`config.mk`:
```
export PLATFORM = ihp-sg13g2
export DESIGN_NAME = y86_fetch_sequencer_flat
export DESIGN_NICKNAME = d
export VERILOG_FILES = /design/src/rtl/y86_fetch_sequencer_if.sv /design/src/rtl/y86_fetch_sequencer.sv /design/src/flat_wrapper.sv
export SDC_FILE = /design/constraint.sdc
export NUM_CORES = 1
export LEC_CHECK = 0
export ABC_CLOCK_PERIOD_IN_PS = 3500
export BUFFER_PORTS_ARGS = -buffer_cell sg13g2_buf_4
export CAP_MARGIN = 20
export CORE_UTILIZATION = 57
export DETAILED_ROUTE_END_ITERATION = 10
export PLACE_DENSITY = 0.94
export SLEW_MARGIN = 15
export SYNTH_ARGS = -nofsm -noshare
export SYNTH_HDL_FRONTEND = slang
export SYNTH_SLANG_ARGS = --single-unit
```
`constraint.sdc`:
```
create_clock -name i_clk -period 3.5 [get_ports i_clk]
set_clock_uncertainty 0.05 [all_clocks]
set_input_delay 0.7 -clock i_clk [delete_from_list [all_inputs] [get_ports i_clk]]
set_output_delay 0.7 -clock i_clk [all_outputs]
set_load 0.005 [all_outputs]
```
`src/rtl/y86_fetch_sequencer_if.sv`:
```
// y86_fetch_sequencer_if: PC request, byte-memory and instruction-result bundle
// slave  : the fetch sequencer (takes PC / memory data, produces reads and decoded fields)
// master : the core / memory side driving PC, read data and instruction acceptance
interface y86_fetch_sequencer_if;
    logic [63:0] pc_in;
    logic        pc_valid;
    logic        pc_ready;
    logic        imem_rd;
    logic [63:0] imem_addr;
    logic [7:0]  imem_rdata;
    logic        imem_rvalid;
    logic        instr_valid;
    logic        instr_ready;
    logic [3:0]  icode;
    logic [3:0]  ifun;
    logic [3:0]  ra;
    logic [3:0]  rb;
    logic [63:0] valc;
    logic [63:0] valp;
    logic        halt;
    logic        instr_invalid;
    logic        imem_error;

    modport master (
        output pc_in, pc_valid, imem_rdata, imem_rvalid, instr_ready,
        input  pc_ready, imem_rd, imem_addr, instr_valid, icode, ifun, ra, rb,
               valc, valp, halt, instr_invalid, imem_error
    );

    modport slave (
        input  pc_in, pc_valid, imem_rdata, imem_rvalid, instr_ready,
        output pc_ready, imem_rd, imem_addr, instr_valid, icode, ifun, ra, rb,
               valc, valp, halt, instr_invalid, imem_error
    );
endinterface

```
`src/rtl/y86_fetch_sequencer.sv`:
```
// y86_fetch_sequencer: byte-serial Y86-64 instruction fetch (PC in, 1..10 byte reads, decoded fields out)
// i_clk   : clock, rising edge
// i_rst_n : asynchronous active-low reset
// bus     : slave side of y86_fetch_sequencer_if (PC handshake, byte memory port, instruction handshake)
module y86_fetch_sequencer #(
    parameter int MEM_BYTES = 1024
) (
    input logic                  i_clk,
    input logic                  i_rst_n,
    y86_fetch_sequencer_if.slave bus
);
    localparam logic [1:0] S_IDLE = 2'd0;
    localparam logic [1:0] S_REQ  = 2'd1;
    localparam logic [1:0] S_WAIT = 2'd2;
    localparam logic [1:0] S_DONE = 2'd3;

    logic [1:0]  r_state;
    logic        r_pc_ready;
    logic [63:0] r_pc;
    logic [3:0]  r_idx;
    logic [3:0]  r_len;
    logic [3:0]  r_icode;
    logic [3:0]  r_ifun;
    logic [3:0]  r_ra;
    logic [3:0]  r_rb;
    logic [63:0] r_valc;
    logic [63:0] r_valp;
    logic        r_halt;
    logic        r_invalid;
    logic        r_error;

    logic [63:0] w_addr;
    logic        w_addr_bad;
    logic        w_req_ok;
    logic [3:0]  w_icode;
    logic [3:0]  w_ifun;
    logic        w_invalid;
    logic [3:0]  w_len;
    logic [3:0]  w_cur_len;
    logic        w_more;
    logic        w_is_reg;
    logic [2:0]  w_vk;

    // A sum smaller than the base PC means the 64-bit address wrapped.
    assign w_addr     = r_pc + {60'd0, r_idx};
    assign w_addr_bad = (w_addr < r_pc) || (w_addr >= 64'(MEM_BYTES));
    assign w_req_ok   = (r_state == S_REQ) && !w_addr_bad;

    assign w_icode   = bus.imem_rdata[7:4];
    assign w_ifun    = bus.imem_rdata[3:0];
    assign w_invalid = (w_icode >= 4'hC) ||
                       ((w_icode == 4'h2 || w_icode == 4'h7) ? (w_ifun > 4'd6) :
                        (w_icode == 4'h6) ? (w_ifun > 4'd3) : (w_ifun != 4'd0));
    // Illegal encodings complete as single-byte instructions.
    assign w_len = w_invalid ? 4'd1 :
                   (w_icode == 4'h7 || w_icode == 4'h8) ? 4'd9 :
                   (w_icode >= 4'h3 && w_icode <= 4'h5) ? 4'd10 :
                   (w_icode == 4'h2 || w_icode == 4'h6 || w_icode == 4'hA || w_icode == 4'hB) ? 4'd2 :
                   4'd1;

    // Length is only known once byte 0 arrives, so use the live decode for idx 0.
    assign w_cur_len = (r_idx == 4'd0) ? w_len : r_len;
    assign w_more    = (r_idx + 4'd1) < w_cur_len;
    // Length 9 has no register byte: bytes 1..8 are valC; length 10 puts valC at bytes 2..9.
    assign w_is_reg  = (r_len != 4'd9) && (r_idx == 4'd1);
    assign w_vk      = 3'((r_len == 4'd10) ? (r_idx - 4'd2) : (r_idx - 4'd1));

    assign bus.pc_ready      = r_pc_ready;
    assign bus.imem_rd       = w_req_ok;
    assign bus.imem_addr     = w_req_ok ? w_addr : 64'd0;
    assign bus.instr_valid   = (r_state == S_DONE);
    assign bus.icode         = r_icode;
    assign bus.ifun          = r_ifun;
    assign bus.ra            = r_ra;
    assign bus.rb            = r_rb;
    assign bus.valc          = r_valc;
    assign bus.valp          = r_valp;
    assign bus.halt          = r_halt;
    assign bus.instr_invalid = r_invalid;
    assign bus.imem_error    = r_error;

    always_ff @(posedge i_clk or negedge i_rst_n) begin
        if (!i_rst_n) begin
            r_state    <= S_IDLE;
            r_pc_ready <= 1'b0;
            r_pc       <= '0;
            r_idx      <= '0;
            r_len      <= '0;
            r_icode    <= '0;
            r_ifun     <= '0;
            r_ra       <= '0;
            r_rb       <= '0;
            r_valc     <= '0;
            r_valp     <= '0;
            r_halt     <= 1'b0;
            r_invalid  <= 1'b0;
            r_error    <= 1'b0;
        end else begin
            case (r_state)
                S_IDLE: begin
                    // pc_ready stays low for the first cycle out of reset.
                    if (r_pc_ready && bus.pc_valid) begin
                        r_pc_ready <= 1'b0;
                        r_pc       <= bus.pc_in;
                        r_idx      <= '0;
                        r_len      <= '0;
                        r_icode    <= '0;
                        r_ifun     <= '0;
                        r_ra       <= '0;
                        r_rb       <= '0;
                        r_valc     <= '0;
                        r_valp     <= '0;
                        r_halt     <= 1'b0;
                        r_invalid  <= 1'b0;
                        r_error    <= 1'b0;
                        r_state    <= S_REQ;
                    end else begin
                        r_pc_ready <= 1'b1;
                    end
                end
                S_REQ: begin
                    if (w_addr_bad) begin
                        r_error <= 1'b1;
                        r_valp  <= r_pc;
                        r_halt  <= 1'b0;
                        r_state <= S_DONE;
                    end else begin
                        r_state <= S_WAIT;
                    end
                end
                S_WAIT: begin
                    if (bus.imem_rvalid) begin
                        if (r_idx == 4'd0) begin
                            r_icode   <= w_icode;
                            r_ifun    <= w_ifun;
                            r_len     <= w_len;
                            r_invalid <= w_invalid;
                            r_halt    <= (w_icode == 4'h0);
                            r_valp    <= r_pc + {60'd0, w_len};
                            if (w_len == 4'd1 || w_len == 4'd9) begin
                                r_ra <= 4'hF;
                                r_rb <= 4'hF;
                            end
                        end else if (w_is_reg) begin
                            r_ra <= bus.imem_rdata[7:4];
                            r_rb <= bus.imem_rdata[3:0];
                        end else begin
                            r_valc[{w_vk, 3'b000} +: 8] <= bus.imem_rdata;
                        end
                        r_idx   <= w_more ? r_idx + 4'd1 : r_idx;
                        r_state <= w_more ? S_REQ : S_DONE;
                    end
                end
                default: begin
                    if (bus.instr_ready) begin
                        r_pc_ready <= 1'b1;
                        r_state    <= S_IDLE;
                    end
                end
            endcase
        end
    end
endmodule

```
`src/flat_wrapper.sv`:
```
// flat-port wrapper written by rule: the top's interface ports become plain ports
module y86_fetch_sequencer_flat 
#(
    parameter int MEM_BYTES = 1024
)
  (i_clk, i_rst_n, bus_pc_in, bus_pc_valid, bus_imem_rdata, bus_imem_rvalid, bus_instr_ready, bus_pc_ready, bus_imem_rd, bus_imem_addr, bus_instr_valid, bus_icode, bus_ifun, bus_ra, bus_rb, bus_valc, bus_valp, bus_halt, bus_instr_invalid, bus_imem_error);
  y86_fetch_sequencer_if bus_i ();
  input logic i_clk;
  input logic i_rst_n;
  input wire logic [$bits(bus_i.pc_in)-1:0] bus_pc_in;
  input wire logic [$bits(bus_i.pc_valid)-1:0] bus_pc_valid;
  input wire logic [$bits(bus_i.imem_rdata)-1:0] bus_imem_rdata;
  input wire logic [$bits(bus_i.imem_rvalid)-1:0] bus_imem_rvalid;
  input wire logic [$bits(bus_i.instr_ready)-1:0] bus_instr_ready;
  output wire logic [$bits(bus_i.pc_ready)-1:0] bus_pc_ready;
  output wire logic [$bits(bus_i.imem_rd)-1:0] bus_imem_rd;
  output wire logic [$bits(bus_i.imem_addr)-1:0] bus_imem_addr;
  output wire logic [$bits(bus_i.instr_valid)-1:0] bus_instr_valid;
  output wire logic [$bits(bus_i.icode)-1:0] bus_icode;
  output wire logic [$bits(bus_i.ifun)-1:0] bus_ifun;
  output wire logic [$bits(bus_i.ra)-1:0] bus_ra;
  output wire logic [$bits(bus_i.rb)-1:0] bus_rb;
  output wire logic [$bits(bus_i.valc)-1:0] bus_valc;
  output wire logic [$bits(bus_i.valp)-1:0] bus_valp;
  output wire logic [$bits(bus_i.halt)-1:0] bus_halt;
  output wire logic [$bits(bus_i.instr_invalid)-1:0] bus_instr_invalid;
  output wire logic [$bits(bus_i.imem_error)-1:0] bus_imem_error;
  assign bus_i.pc_in = bus_pc_in;
  assign bus_i.pc_valid = bus_pc_valid;
  assign bus_i.imem_rdata = bus_imem_rdata;
  assign bus_i.imem_rvalid = bus_imem_rvalid;
  assign bus_i.instr_ready = bus_instr_ready;
  assign bus_pc_ready = bus_i.pc_ready;
  assign bus_imem_rd = bus_i.imem_rd;
  assign bus_imem_addr = bus_i.imem_addr;
  assign bus_instr_valid = bus_i.instr_valid;
  assign bus_icode = bus_i.icode;
  assign bus_ifun = bus_i.ifun;
  assign bus_ra = bus_i.ra;
  assign bus_rb = bus_i.rb;
  assign bus_valc = bus_i.valc;
  assign bus_valp = bus_i.valp;
  assign bus_halt = bus_i.halt;
  assign bus_instr_invalid = bus_i.instr_invalid;
  assign bus_imem_error = bus_i.imem_error;
  y86_fetch_sequencer #(.MEM_BYTES(MEM_BYTES)) u_core (.i_clk(i_clk), .i_rst_n(i_rst_n), .bus(bus_i));
endmodule
```
# After elaboration in Yosys (flattened, before gate mapping)
# Index checks and enable logic that the tools add are counted.
[op_classes] shifts=2 order_cmp=8 n_reduce_logical=33 addsub=6 eq_ne=23 bitwise=1 n_mux=59
[op_table] op="$mux W64" n=8
[op_table] op="$pmux W64 S3" n=1
[op_table] op="$add A64 B4 Y64" n=2
[op_table] op="$pmux W64 S2" n=1
[op_table] op="$mux W4" n=19
[op_table] op="$bwmux W64" n=1
[op_table] op="$ge A64 B11 Y1 const B" n=1
[op_table] op="$lt A64 B64 Y1" n=1
[op_table] op="$shift A8 B8 Y64 const A" n=1
[op_table] op="$shiftx A8 B8 Y64" n=1
[op_table] op="$pmux W4 S2" n=6
[op_table] op="$eq A4 B4 Y1 const B" n=5
[op_table] op="$reduce_and A5 Y1" n=3
[op_table] op="$mux W1" n=12
[op_table] op="$mux W2" n=5
[op_table] op="$reduce_and A3 Y1" n=3
[op_table] op="$eq A4 B1 Y1 const B" n=2
[op_table] op="$eq A4 B3 Y1 const B" n=2
[op_table] op="$logic_not A4 Y1" n=2
[op_table] op="$logic_or A1 B1 Y1" n=8
[op_table] op="$ne A2 B1 Y1 const B" n=4
[op_table] op="$neg A6 Y8" n=1
[op_table] op="$reduce_and A4 Y1" n=2
[op_table] op="$reduce_bool A4 Y1" n=2
[op_table] op="other kinds (28)" n=39
[word_totals] inputBits=77 elab_cells=146 reg_bits=222 output_inout_bits=214

# Logic depth before layout (Yosys ltp)
# Gate-level depths: netlist of run 1.
[depth] ltp_word=14 ltp_mapped=18 ltp_nobuf=11

# Worst setup path before layout of run 1
# No wires, ideal clock.
[synth_timing] path_type="reg-to-output" from="register u_core.r_pc[21]" to="output bus_imem_addr[0]" path_buffers=4 t_required_ns=2.750 slack_ns=0.709 path_stages_with_launch=15 arrival_ns=2.041 path_cell_list="dfrbpq_1 buf_8 and4_1 and4_1 buf_8 nand4_1 a221oi_1 and4_1 nand4_1 nor4_2 nand4_1 or2_1 buf_1 buf_2 nor3_1"
[synth_between] elab_chain_len=6 elab_cells_between_ends=7 classes_between="1 x add/sub; 2 x order compare; 1 x mux; 3 x reduce/logical"
[synth_rtl] element="start, declared" line="y86_fetch_sequencer.sv:19" source="logic [63:0] r_pc;"
[synth_rtl] element="start signal, assigned" line="y86_fetch_sequencer.sv:104" source="r_pc <= bus.pc_in;"
[synth_rtl] element="$add A64 B4 Y64" line="y86_fetch_sequencer.sv:45" source="assign w_addr = r_pc + {60'd0, r_idx};"
[synth_rtl] element="$lt A64 B64 Y1 or $ge A64 B11 Y1 (tied branches)" line="y86_fetch_sequencer.sv:46" source="assign w_addr_bad = (w_addr < r_pc) || (w_addr >= 64'(MEM_BYTES));"
[synth_rtl] element="$logic_or A1 B1 Y1 (*)" line="y86_fetch_sequencer.sv:46"
[synth_rtl] element="$logic_not A1 Y1 (*)" line="y86_fetch_sequencer.sv:47" source="assign w_req_ok = (r_state == S_REQ) && !w_addr_bad;"
[synth_rtl] element="$logic_and A1 B1 Y1 (*)" line="y86_fetch_sequencer.sv:47"
[synth_rtl] element="$mux W64 (*)" line="y86_fetch_sequencer.sv:70" source="assign bus.imem_addr = w_req_ok ? w_addr : 64'd0;"
[synth_rtl] element="end, declared" line="flat_wrapper.sv:17" source="output wire logic [$bits(bus_i.imem_addr)-1:0] bus_imem_addr;"
# Mark *: on every way between the ends. The rest lies on a longest branch, timed or not.

# Final worst setup path of run 1
[layout_timing] from="register u_core.r_pc[9]" to="output bus_imem_addr[0]"
# Same word-level chain as after synthesis.

==> qor.yml, run 1 <==
clock_latency_ps: 310
synth-compound-area-share: 0.101
io_pins: 291
startpoint_type: "register"
ir_worst_vdd_uv: 6800
antenna_cells: 0
first_iter_violations: 1507
cp-startpoint: "u_core.r_pc[9]$_DFFE_PN0P_"
min_period_ps: 3500
postSynthAreaPerCell_um2: 15.9
synthFlopType: "dfrbpq_1"
drive_gt1_frac: 0.198
post-dp-hpwl_um: 50900
hold_viol: 0
yosysSeqAreaShare: 0.454
grt_pass1_vias: 12602
grt_max_degree: 9
die_w_um: 240
synth_top_area_cell: "dfrbpq_1"
rr_startpoint: "u_core.r_pc[9]$_DFFE_PN0P_"
drv_fanout: 0
layout.nets: 1928
setup_viol: 0
core_um2: 41000
wl_per_cell_um: 36.9
tap_cells: 0
area_growth_pct: 21.8
synth_top_area_frac: 0.454
synth_area_um2: 23900
cp.required_ps: 2750
hp-start: "u_core.bus.valc[21]$_DFFE_PN0P_"
grt_pass1_wl_um: 97900
finalWeightedCongestion: 0.614
status: "finished, final reports clean"
slew_headroom: 0.740
endpoint_kind: "output port"
worst_pin_slew_ps: 651
drc: 0
yosys-top-cells-area: "dfrbpq_1, mux2_1, buf_1, nor2_1, o21ai_1"
cts_tree: "built"
clockBufferDepth: 3
synth_xor_area_frac: 0.0527
grt_overflow: 0
cts_root_buf: "buf_8"
hold_class: "reg2reg"
nFillCells: 1605
maxCapViolCount: 0
first_pass_iters: 6
vias: 13494
antenna_found_initial: 0
synth-simple-area-share: 0.204
finalCritPeriodShare: 0.999
start_util: 0.585
fmax_mhz: 286
htree_levels: 2
finalMaxSlewViolations: 0
crit_type: "reg2out"
synth.area.mux_share: 0.0781
power_density_nw_per_um2: 389
rows: 53
cts_buffers: 33
viasPerCell: 7.29
critPathMaxFanout: 8
timing.setup.tns_ps: 0
ys_types: 36
synth_cells: 1510
ant_nets: 0
cts_sinks: 222
totalWireLength_um: 68300
grtUsageTotal: 0.148
yosys_warnings: 1
power_w: 0.0113
synth_comb_area_leader: "simple AND/OR/NAND/NOR gates"
clk_pin_slew_ps: 30
ys_ff_latch: 222
die_area_um2: 57600
io_buffers: 236
die-height_um: 240
power.leakage_nw: 999
worstPathArrival_ps: 2750
## layout make-up
cell class / instances / area [um2] / area share
tie: 54 / 392 / 0.0134
sequential: 222 / 10900 / 0.374
clock buffer: 33 / 1390 / 0.0476
multi-input combinational: 965 / 10600 / 0.363
timing repair buffer: 468 / 5290 / 0.181
inverter: 107 / 582 / 0.0200
clock inverter: 1 / 7.26 / 0.000249
## placed cells by master, fill, tap and decap left out, types with 7 or more instances in the layout
cell      instances
buf_4           240
buf_1           199
dfrbpq_1        195
nor2_1          123
nand2_1         111
inv_1           107
mux2_1          103
o21ai_1          97
a22oi_1          77
nand3_1          68
nand4_1          60
tielo            54
xnor2_1          53
xor2_1           34
a21oi_1          33
nor3_1           33
buf_16           28
dfrbpq_2         27
buf_2            22
a21o_1           20
and2_1           19
and4_1           18
nor4_1           17
nand2b_1         14
nor3_2           13
buf_8            12
or2_1            11
a221oi_1          9
nor4_2            9
nor2b_1           9
or4_1             7
## sequential cells by signal, summed over array words and instances (netlist names)
register / count
u_core.bus.ra: 4
u_core.bus.ifun: 4
u_core.bus.rb: 4
u_core.bus.halt: 1
u_core.bus.valc: 64
u_core.r_pc: 64
u_core.r_state: 2
u_core.bus.pc_ready: 1
u_core.bus.imem_error: 1
u_core.bus.instr_invalid: 1
u_core.bus.valp: 64
u_core.r_len: 4
u_core.bus.icode: 4
u_core.r_idx: 4
## critical path, cell delays in order, from the launching register on
cell and delay (ps):
dfrbpq_2 220, nand4_1 170, buf_2 130, nor4_2 200
and3_1 240, nand4_1 190, a22oi_1 130, nand4_1 170
nor4_2 170, nand4_1 190, or2_1 210, buf_8 110
buf_8 90, nor3_2 100, buf_4 120
## through the flow
step | instance area, um2 | utilization | cells | worst slack [ps] | hold slack [ps]
finish | 29200 | 0.712 | 1850 | 1.78 | 243
global route | 29200 | 0.712 | 1850 | -79.3 | 257
CTS | 28600 | 0.698 | 1808 | 0.00622 | 240
detailed placement | 26900 | 0.658 | 1752 | 102 | 231
global placement | 26900 | 0.658 | 1752 | 239 | 226
floorplan | 24300 | - | 1563 | 709 | 218
## where the power goes
group	internal [W]	switching, W	total, W
clock	0.00126	0.000735	0.00200
combinational	0.00182	0.00212	0.00394
sequential	0.00474	0.000675	0.00541
total	0.00782	0.00353	0.0113
## synth_stat cells, types with 23 or more instances
cell type,n
xor2_1,34
nor3_1,44
nand2_1,112
and4_1,23
a22oi_1,77
buf_1,147
xnor2_1,53
buf_2,43
nand3_1,68
nor2_1,125
a21oi_1,33
dfrbpq_1,222
nand4_1,60
mux2_1,103
o21ai_1,97
inv_1,107
## kinds of logic after synthesis
logic type | Yosys count
muxes | 103
buffers and inverters | 322
AOI/OAI and AO/OA | 237
xor gates and xnor gates | 87
DFF | 222
other | 1
and+or+nand+nor | 538
## what timing repair did
action / CTS / global route
setup endpoints to repair: 11 / 11
hold endpoints to repair: 0 / 0
cloned: 0 / 0
pin swaps: 16 / 26
setup buffers: 22 / 42
hold buffers: 0 / 0
resized for setup: 20 / 60
## final timing paths
kind | to | slack [ps] | depth (start not counted)
max | bus_imem_addr[0] | 2 | 14
min | u_core.bus.valc[21]$_DFFE_PN0P_ | 240 | 2
max reg2reg | u_core.bus.valp[29]$_DFFE_PN0P_ | 400 | 16
min reg2reg | u_core.bus.valc[21]$_DFFE_PN0P_ | 240 | 2
max in group asynchronous | u_core.bus.valc[24]$_DFFE_PN0P_ | 1770 | 5
min in group asynchronous | u_core.bus.rb[3]$_DFFE_PN0P_ | 590 | 1
## per-layer routing
layer   vias up  GRT usage  routed length, um
Metal1     5901          -                  -
Metal2     6139      0.371              30400
Metal3     1375      0.210              27400
Metal4       79     0.0292              10100
Metal5        -   0.000541                422
Power figures use the tool's default switching activity.
==> run 2: changes to the inputs <==
ABC_CLOCK_PERIOD_IN_PS = unset   (was 3500)
CORE_UTILIZATION = 35   (was 57)
PLACE_DENSITY = 0.66   (was 0.94)
==> run 2 against run 1 <==
Net effect: register-to-register slack gained 180 ps; power down 1.1%; sequential share of layout area is 0.060 points higher; global-route usage decreased by 5.2 points; maximum frequency grew 1.9%; core utilization decreased by 28 points; sequential cell count unchanged; sequential power is 1% lower.
==> qor.yml, run 2 (same netlist as run 1, synthesis figures left out) <==
status: "finished, final reports clean"
ant_nets: 0
path_buf_inv: 4
viasPerCell: 6.56
drv_fanout: 0
layout_commonest_cell: "buf_4"
clk_pin_slew_ps: 30
power_density_nw_per_um2: 385
die_area_um2: 88000
clockBufferDepth: 3
wl_metal3_um: 30400
grt_pass1_wl_um: 95600
grt_use_metal4: 0.00567
multi_input_area_um2: 10600
cts_root_buf: "buf_8"
die-height_um: 297
io_pins: 291
layout_common_cells: "buf_4, buf_1, dfrbpq_1, nor2_1, nand2_1"
critical_path.max_stage_delay_ps: 260
grt.metal2_usage: 0.225
fmax_mhz: 291
finalWeightedCongestion: 0.605
antenna_found_initial: 0
drive_gt1_frac: 0.197
clock_latency_ps: 320
min_to: "u_core.bus.valc[19]$_DFFE_PN0P_"
grt_busiest_layer: "Metal2"
post-dp-hpwl_um: 54100
hp-start: "u_core.bus.valc[19]$_DFFE_PN0P_"
tap_cells: 0
metal2_length_um: 31500
first_pass_iters: 5
wl_metal4_um: 4320
setup_viol: 0
hold_class: "reg2reg"
critPathMaxFanout: 7
cts_buffers: 33
grt_overflow: 0
drc: 0
crit_type: "reg2out"
startpoint_type: "register"
vias: 12203
die_w_um: 297
final_core_util: 0.434
ir_worst_vdd_uv: 6110
min_period_ps: 3430
seq_area_um2: 10900
cp.required_ps: 2750
core_um2: 67100
finalMaxSlewViolations: 0
rr_startpoint: "u_core.r_pc[0]$_DFFE_PN0P_"
layout.nets: 1937
maxCapViolCount: 0
endpoint_kind: "output port"
r2r_slack_ps: 580
reg2reg_to: "u_core.bus.valp[7]$_DFFE_PN0P_"
grt_max_degree: 9
first_iter_violations: 920
hold_viol: 0
grtUsageTotal: 0.0953
antenna_cells: 0
start_util: 0.357
slew_headroom: 0.778
grt_pass1_vias: 12351
whs_path_depth: 2
slowest_stage: "or2_2"
power.leakage_nw: 2550
worst_pin_slew_ps: 556
worstPathArrival_ps: 2680
crit_family: "simple AND/OR/NAND/NOR gates"
timing.setup.tns_ps: 0
finalCritPeriodShare: 0.981
htree_levels: 2
reg2regPathDepth: 16
totalWireLength_um: 66500
io_buffers: 236
wl_per_cell_um: 35.8
cts_sinks: 222
area_growth_pct: 21.6
cts_tree: "built"
worstPathCellList: "and2_1 > a221oi_1 > o21ai_1 > buf_2 > nand2_1 > buf_1 > o21ai_1 > nand4_1 > nor4_2 > nand4_1 > or2_2 > buf_1 > nor3_1 > buf_4"
metal3_usage: 0.157
nFillCells: 4050
rows: 68
[run 2: changes by cell type in the layout (fill, tap and decap cells not counted), sizes merged]
cell / delta
buf: +9
[run 2: routing by layer]
layer,up-vias,part of all wire
Metal1,5917,-
Metal2,5695,0.47
Metal3,557,0.46
Metal4,34,0.065
Metal5,-,0.0036
[run 2: area by class of cell]
| class | count | area share |
|---|---|---|
| Tie cell | 54 | 0.0135 |
| Inverter | 107 | 0.0200 |
| Sequential cell | 222 | 0.375 |
| Clock inverter | 1 | 0.000249 |
| Timing Repair Buffer | 477 | 0.181 |
| Multi-Input combinational cell | 965 | 0.362 |
| Clock buffer | 33 | 0.0476 |
[run 2: tightest hold or removal path: stages, from the launching register on]
cell and delay, ps:
dfrbpq_1 180, nand2_1 40, o21ai_1 40
[run 2: timing repair]
item,CTS,global route
pin swaps,9,46
setup buffers,18,59
setup endpoints to repair,11,11
gates cloned,0,0
hold buffers,0,0
gates resized for setup,4,63
[run 2: worst max path at each step]
| stage | cells past startpoint | endpoint | start |
|---|---|---|---|
| 2_1_floorplan | 14 | bus_imem_addr[0] | u_core.r_pc[21]$_DFFE_PN0P_ |
| 3_3_place_gp | 12 | bus_imem_addr[1] | u_core.r_pc[8]$_DFFE_PN0P_ |
| 3_5_place_dp | 13 | bus_imem_addr[2] | u_core.r_pc[15]$_DFFE_PN0P_ |
| 4_1_cts | 13 | bus_imem_addr[2] | u_core.r_pc[24]$_DFFE_PN0P_ |
| 5_1_grt | 14 | bus_imem_addr[4] | u_core.r_pc[0]$_DFFE_PN0P_ |
| 6_report | 14 | bus_imem_addr[4] | u_core.r_pc[0]$_DFFE_PN0P_ |
[run 2: metrics by stage]
step           instance area [um2]  worst slack, ps  total power (W)  std cells  hold slack, ps
6_report                     29100             67.7           0.0112       1859             233
4_1_cts                      28500             5.72           0.0111       1800             236
3_3_place_gp                 26900              203          0.00903       1748             226
5_1_grt                      29100            -46.0           0.0117       1859             244
2_1_floorplan                24300              709          0.00772       1563             218
3_5_place_dp                 26900              214          0.00907       1748             232
[run 2: report_power, final]
group	internal, W	total (W)	switching [W]
Combinational	0.00179	0.00390	0.00212
Sequential	0.00474	0.00533	0.000588
Clock	0.00126	0.00199	0.000730
==> run 3: changes to the inputs <==
CAP_MARGIN = unset   (was 20)
CTS_BUF_LIST = sg13g2_buf_16   (was unset)
==> run 3 against run 2 <==
Net effect: count of clock-buffer cells in the layout unchanged; register-to-register slack about the same; maximum frequency up 0.57%; first-iteration DRC count down 8.0%; die area unchanged; largest power group unchanged; sequential cell count unchanged.
==> qor.yml, run 3 (same netlist as run 1, synthesis figures left out) <==
status: "finished, final reports clean"
routed.top_layer: "Metal5"
die_w_um: 297
timing.setup.tns_ps: 0
start_util: 0.357
drc: 0
clockBufferDepth: 3
antenna_cells: 0
finalCritPeriodShare: 0.975
hold_viol: 0
grt_pass1_vias: 12292
wl_per_cell_um: 35.9
setup_viol: 0
viasPerCell: 6.60
multi_input_area_um2: 10500
fin_area_um2: 29100
finalMaxSlewViolations: 0
finalWeightedCongestion: 0.605
cp.required_ps: 2750
cts_buffers: 33
totalWireLength_um: 66400
dpl.cell_count: 1748
hold_class: "reg2reg"
crit_type: "reg2out"
ir_worst_vdd_uv: 6160
stdcell_count: 1848
grt_pass1_wl_um: 95400
fmax_mhz: 293
slew_headroom: 0.777
seq_area_um2: 10900
power_density_nw_per_um2: 389
reg2reg_to: "u_core.bus.valp[7]$_DFFE_PN0P_"
whs_path_depth: 2
grt_max_degree: 9
maxCapViolCount: 0
reg2regPathDepth: 16
vias: 12194
layout.nets: 1926
r2r_slack_ps: 570
layout_commonest_cell: "buf_4"
min_to: "u_core.bus.valc[19]$_DFFE_PN0P_"
layout_common_cells: "buf_4, dfrbpq_1, buf_1, nor2_1, nand2_1"
worst_pin_slew_ps: 559
startpoint_type: "register"
clk_pin_slew_ps: 30
wl_metal3_um: 30500
clock_latency_ps: 260
die_area_um2: 88000
cts_sinks: 222
antenna_found_initial: 0
post-dp-hpwl_um: 54100
grtUsageTotal: 0.0952
tap_cells: 0
cts_tree: "built"
placed_area_um2: 26900
critPathMaxFanout: 7
io_pins: 291
area_growth_pct: 21.5
io_buffers: 236
drive_gt1_frac: 0.186
first_pass_iters: 6
power.leakage_nw: 2560
wl_metal4_um: 4210
die-height_um: 297
htree_levels: 2
drv_fanout: 0
ant_nets: 0
grt_overflow: 0
rr_startpoint: "u_core.r_pc[0]$_DFFE_PN0P_"
hp-start: "u_core.bus.valc[19]$_DFFE_PN0P_"
rows: 68
worstPathArrival_ps: 2660
core_um2: 67100
metal2_length_um: 31400
nFillCells: 4038
min_period_ps: 3410
cts_root_buf: "buf_16"
first_iter_violations: 846
endpoint_kind: "output port"
[run 3: repair_timing]
item                       in CTS  in global routing
hold buffers                    0                  0
gates cloned                    0                  0
setup endpoints to repair       7                 11
pin swaps                       3                 43
gates resized for setup         1                 41
setup buffers                   8                 58
[run 3: worst max-delay path by stage]
stage | startpoint | endpoint | slack (ps) | cells past startpoint
floorplan | u_core.r_pc[21]$_DFFE_PN0P_ | bus_imem_addr[0] | 710 | 14
global placement | u_core.r_pc[8]$_DFFE_PN0P_ | bus_imem_addr[1] | 200 | 12
detailed placement | u_core.r_pc[15]$_DFFE_PN0P_ | bus_imem_addr[2] | 210 | 13
CTS | u_core.r_pc[30]$_DFFE_PN0P_ | bus_imem_addr[2] | 2 | 13
global route | u_core.r_pc[7]$_DFFE_PN0P_ | bus_imem_addr[2] | -50 | 14
finish | u_core.r_pc[0]$_DFFE_PN0P_ | bus_imem_addr[4] | 90 | 16
[run 3: final cells by class]
| class | count | area share |
|---|---|---|
| tie | 54 | 0.0135 |
| clock buffer | 33 | 0.0514 |
| clock inverter | 1 | 0.000249 |
| inverter | 107 | 0.0200 |
| sequential | 222 | 0.375 |
| timing repair buffer | 466 | 0.178 |
| multi-input combinational | 965 | 0.362 |
[run 3: stage by stage]
step           hold slack, ps  total power [W]   util  setup slack, ps
2_1_floorplan             218          0.00772      -              709
3_3_place_gp              226          0.00903  0.401              203
3_5_place_dp              232          0.00907  0.401              214
4_1_cts                   236           0.0112  0.424             2.21
5_1_grt                   243           0.0118  0.433            -54.6
6_report                  233           0.0113  0.433             87.2
[run 3: critical path, stage by stage, from the launching register on]
cell and delay (ps):
dfrbpq_1 230, and2_1 140, a221oi_1 120, o21ai_1 170, buf_2 130, buf_1 90, nand4_1 110, buf_2 110
buf_1 80, or2_1 110, o21ai_1 150, nand3_1 120, or4_1 250, or2_2 220, buf_1 110, nor3_1 130
buf_4 130
[run 3: routing by layer]
layer   vias to the layer above  track usage
Metal4                       34      0.00369
Metal2                     5679        0.227
Metal1                     5902            -
Metal3                      579        0.157
Metal5                        -     0.000582
[run 3: power by group]
part,internal (W),switching [W]
combinational,0.00178,0.00210
clock,0.00137,0.000746
sequential,0.00472,0.000589
total,0.00787,0.00344
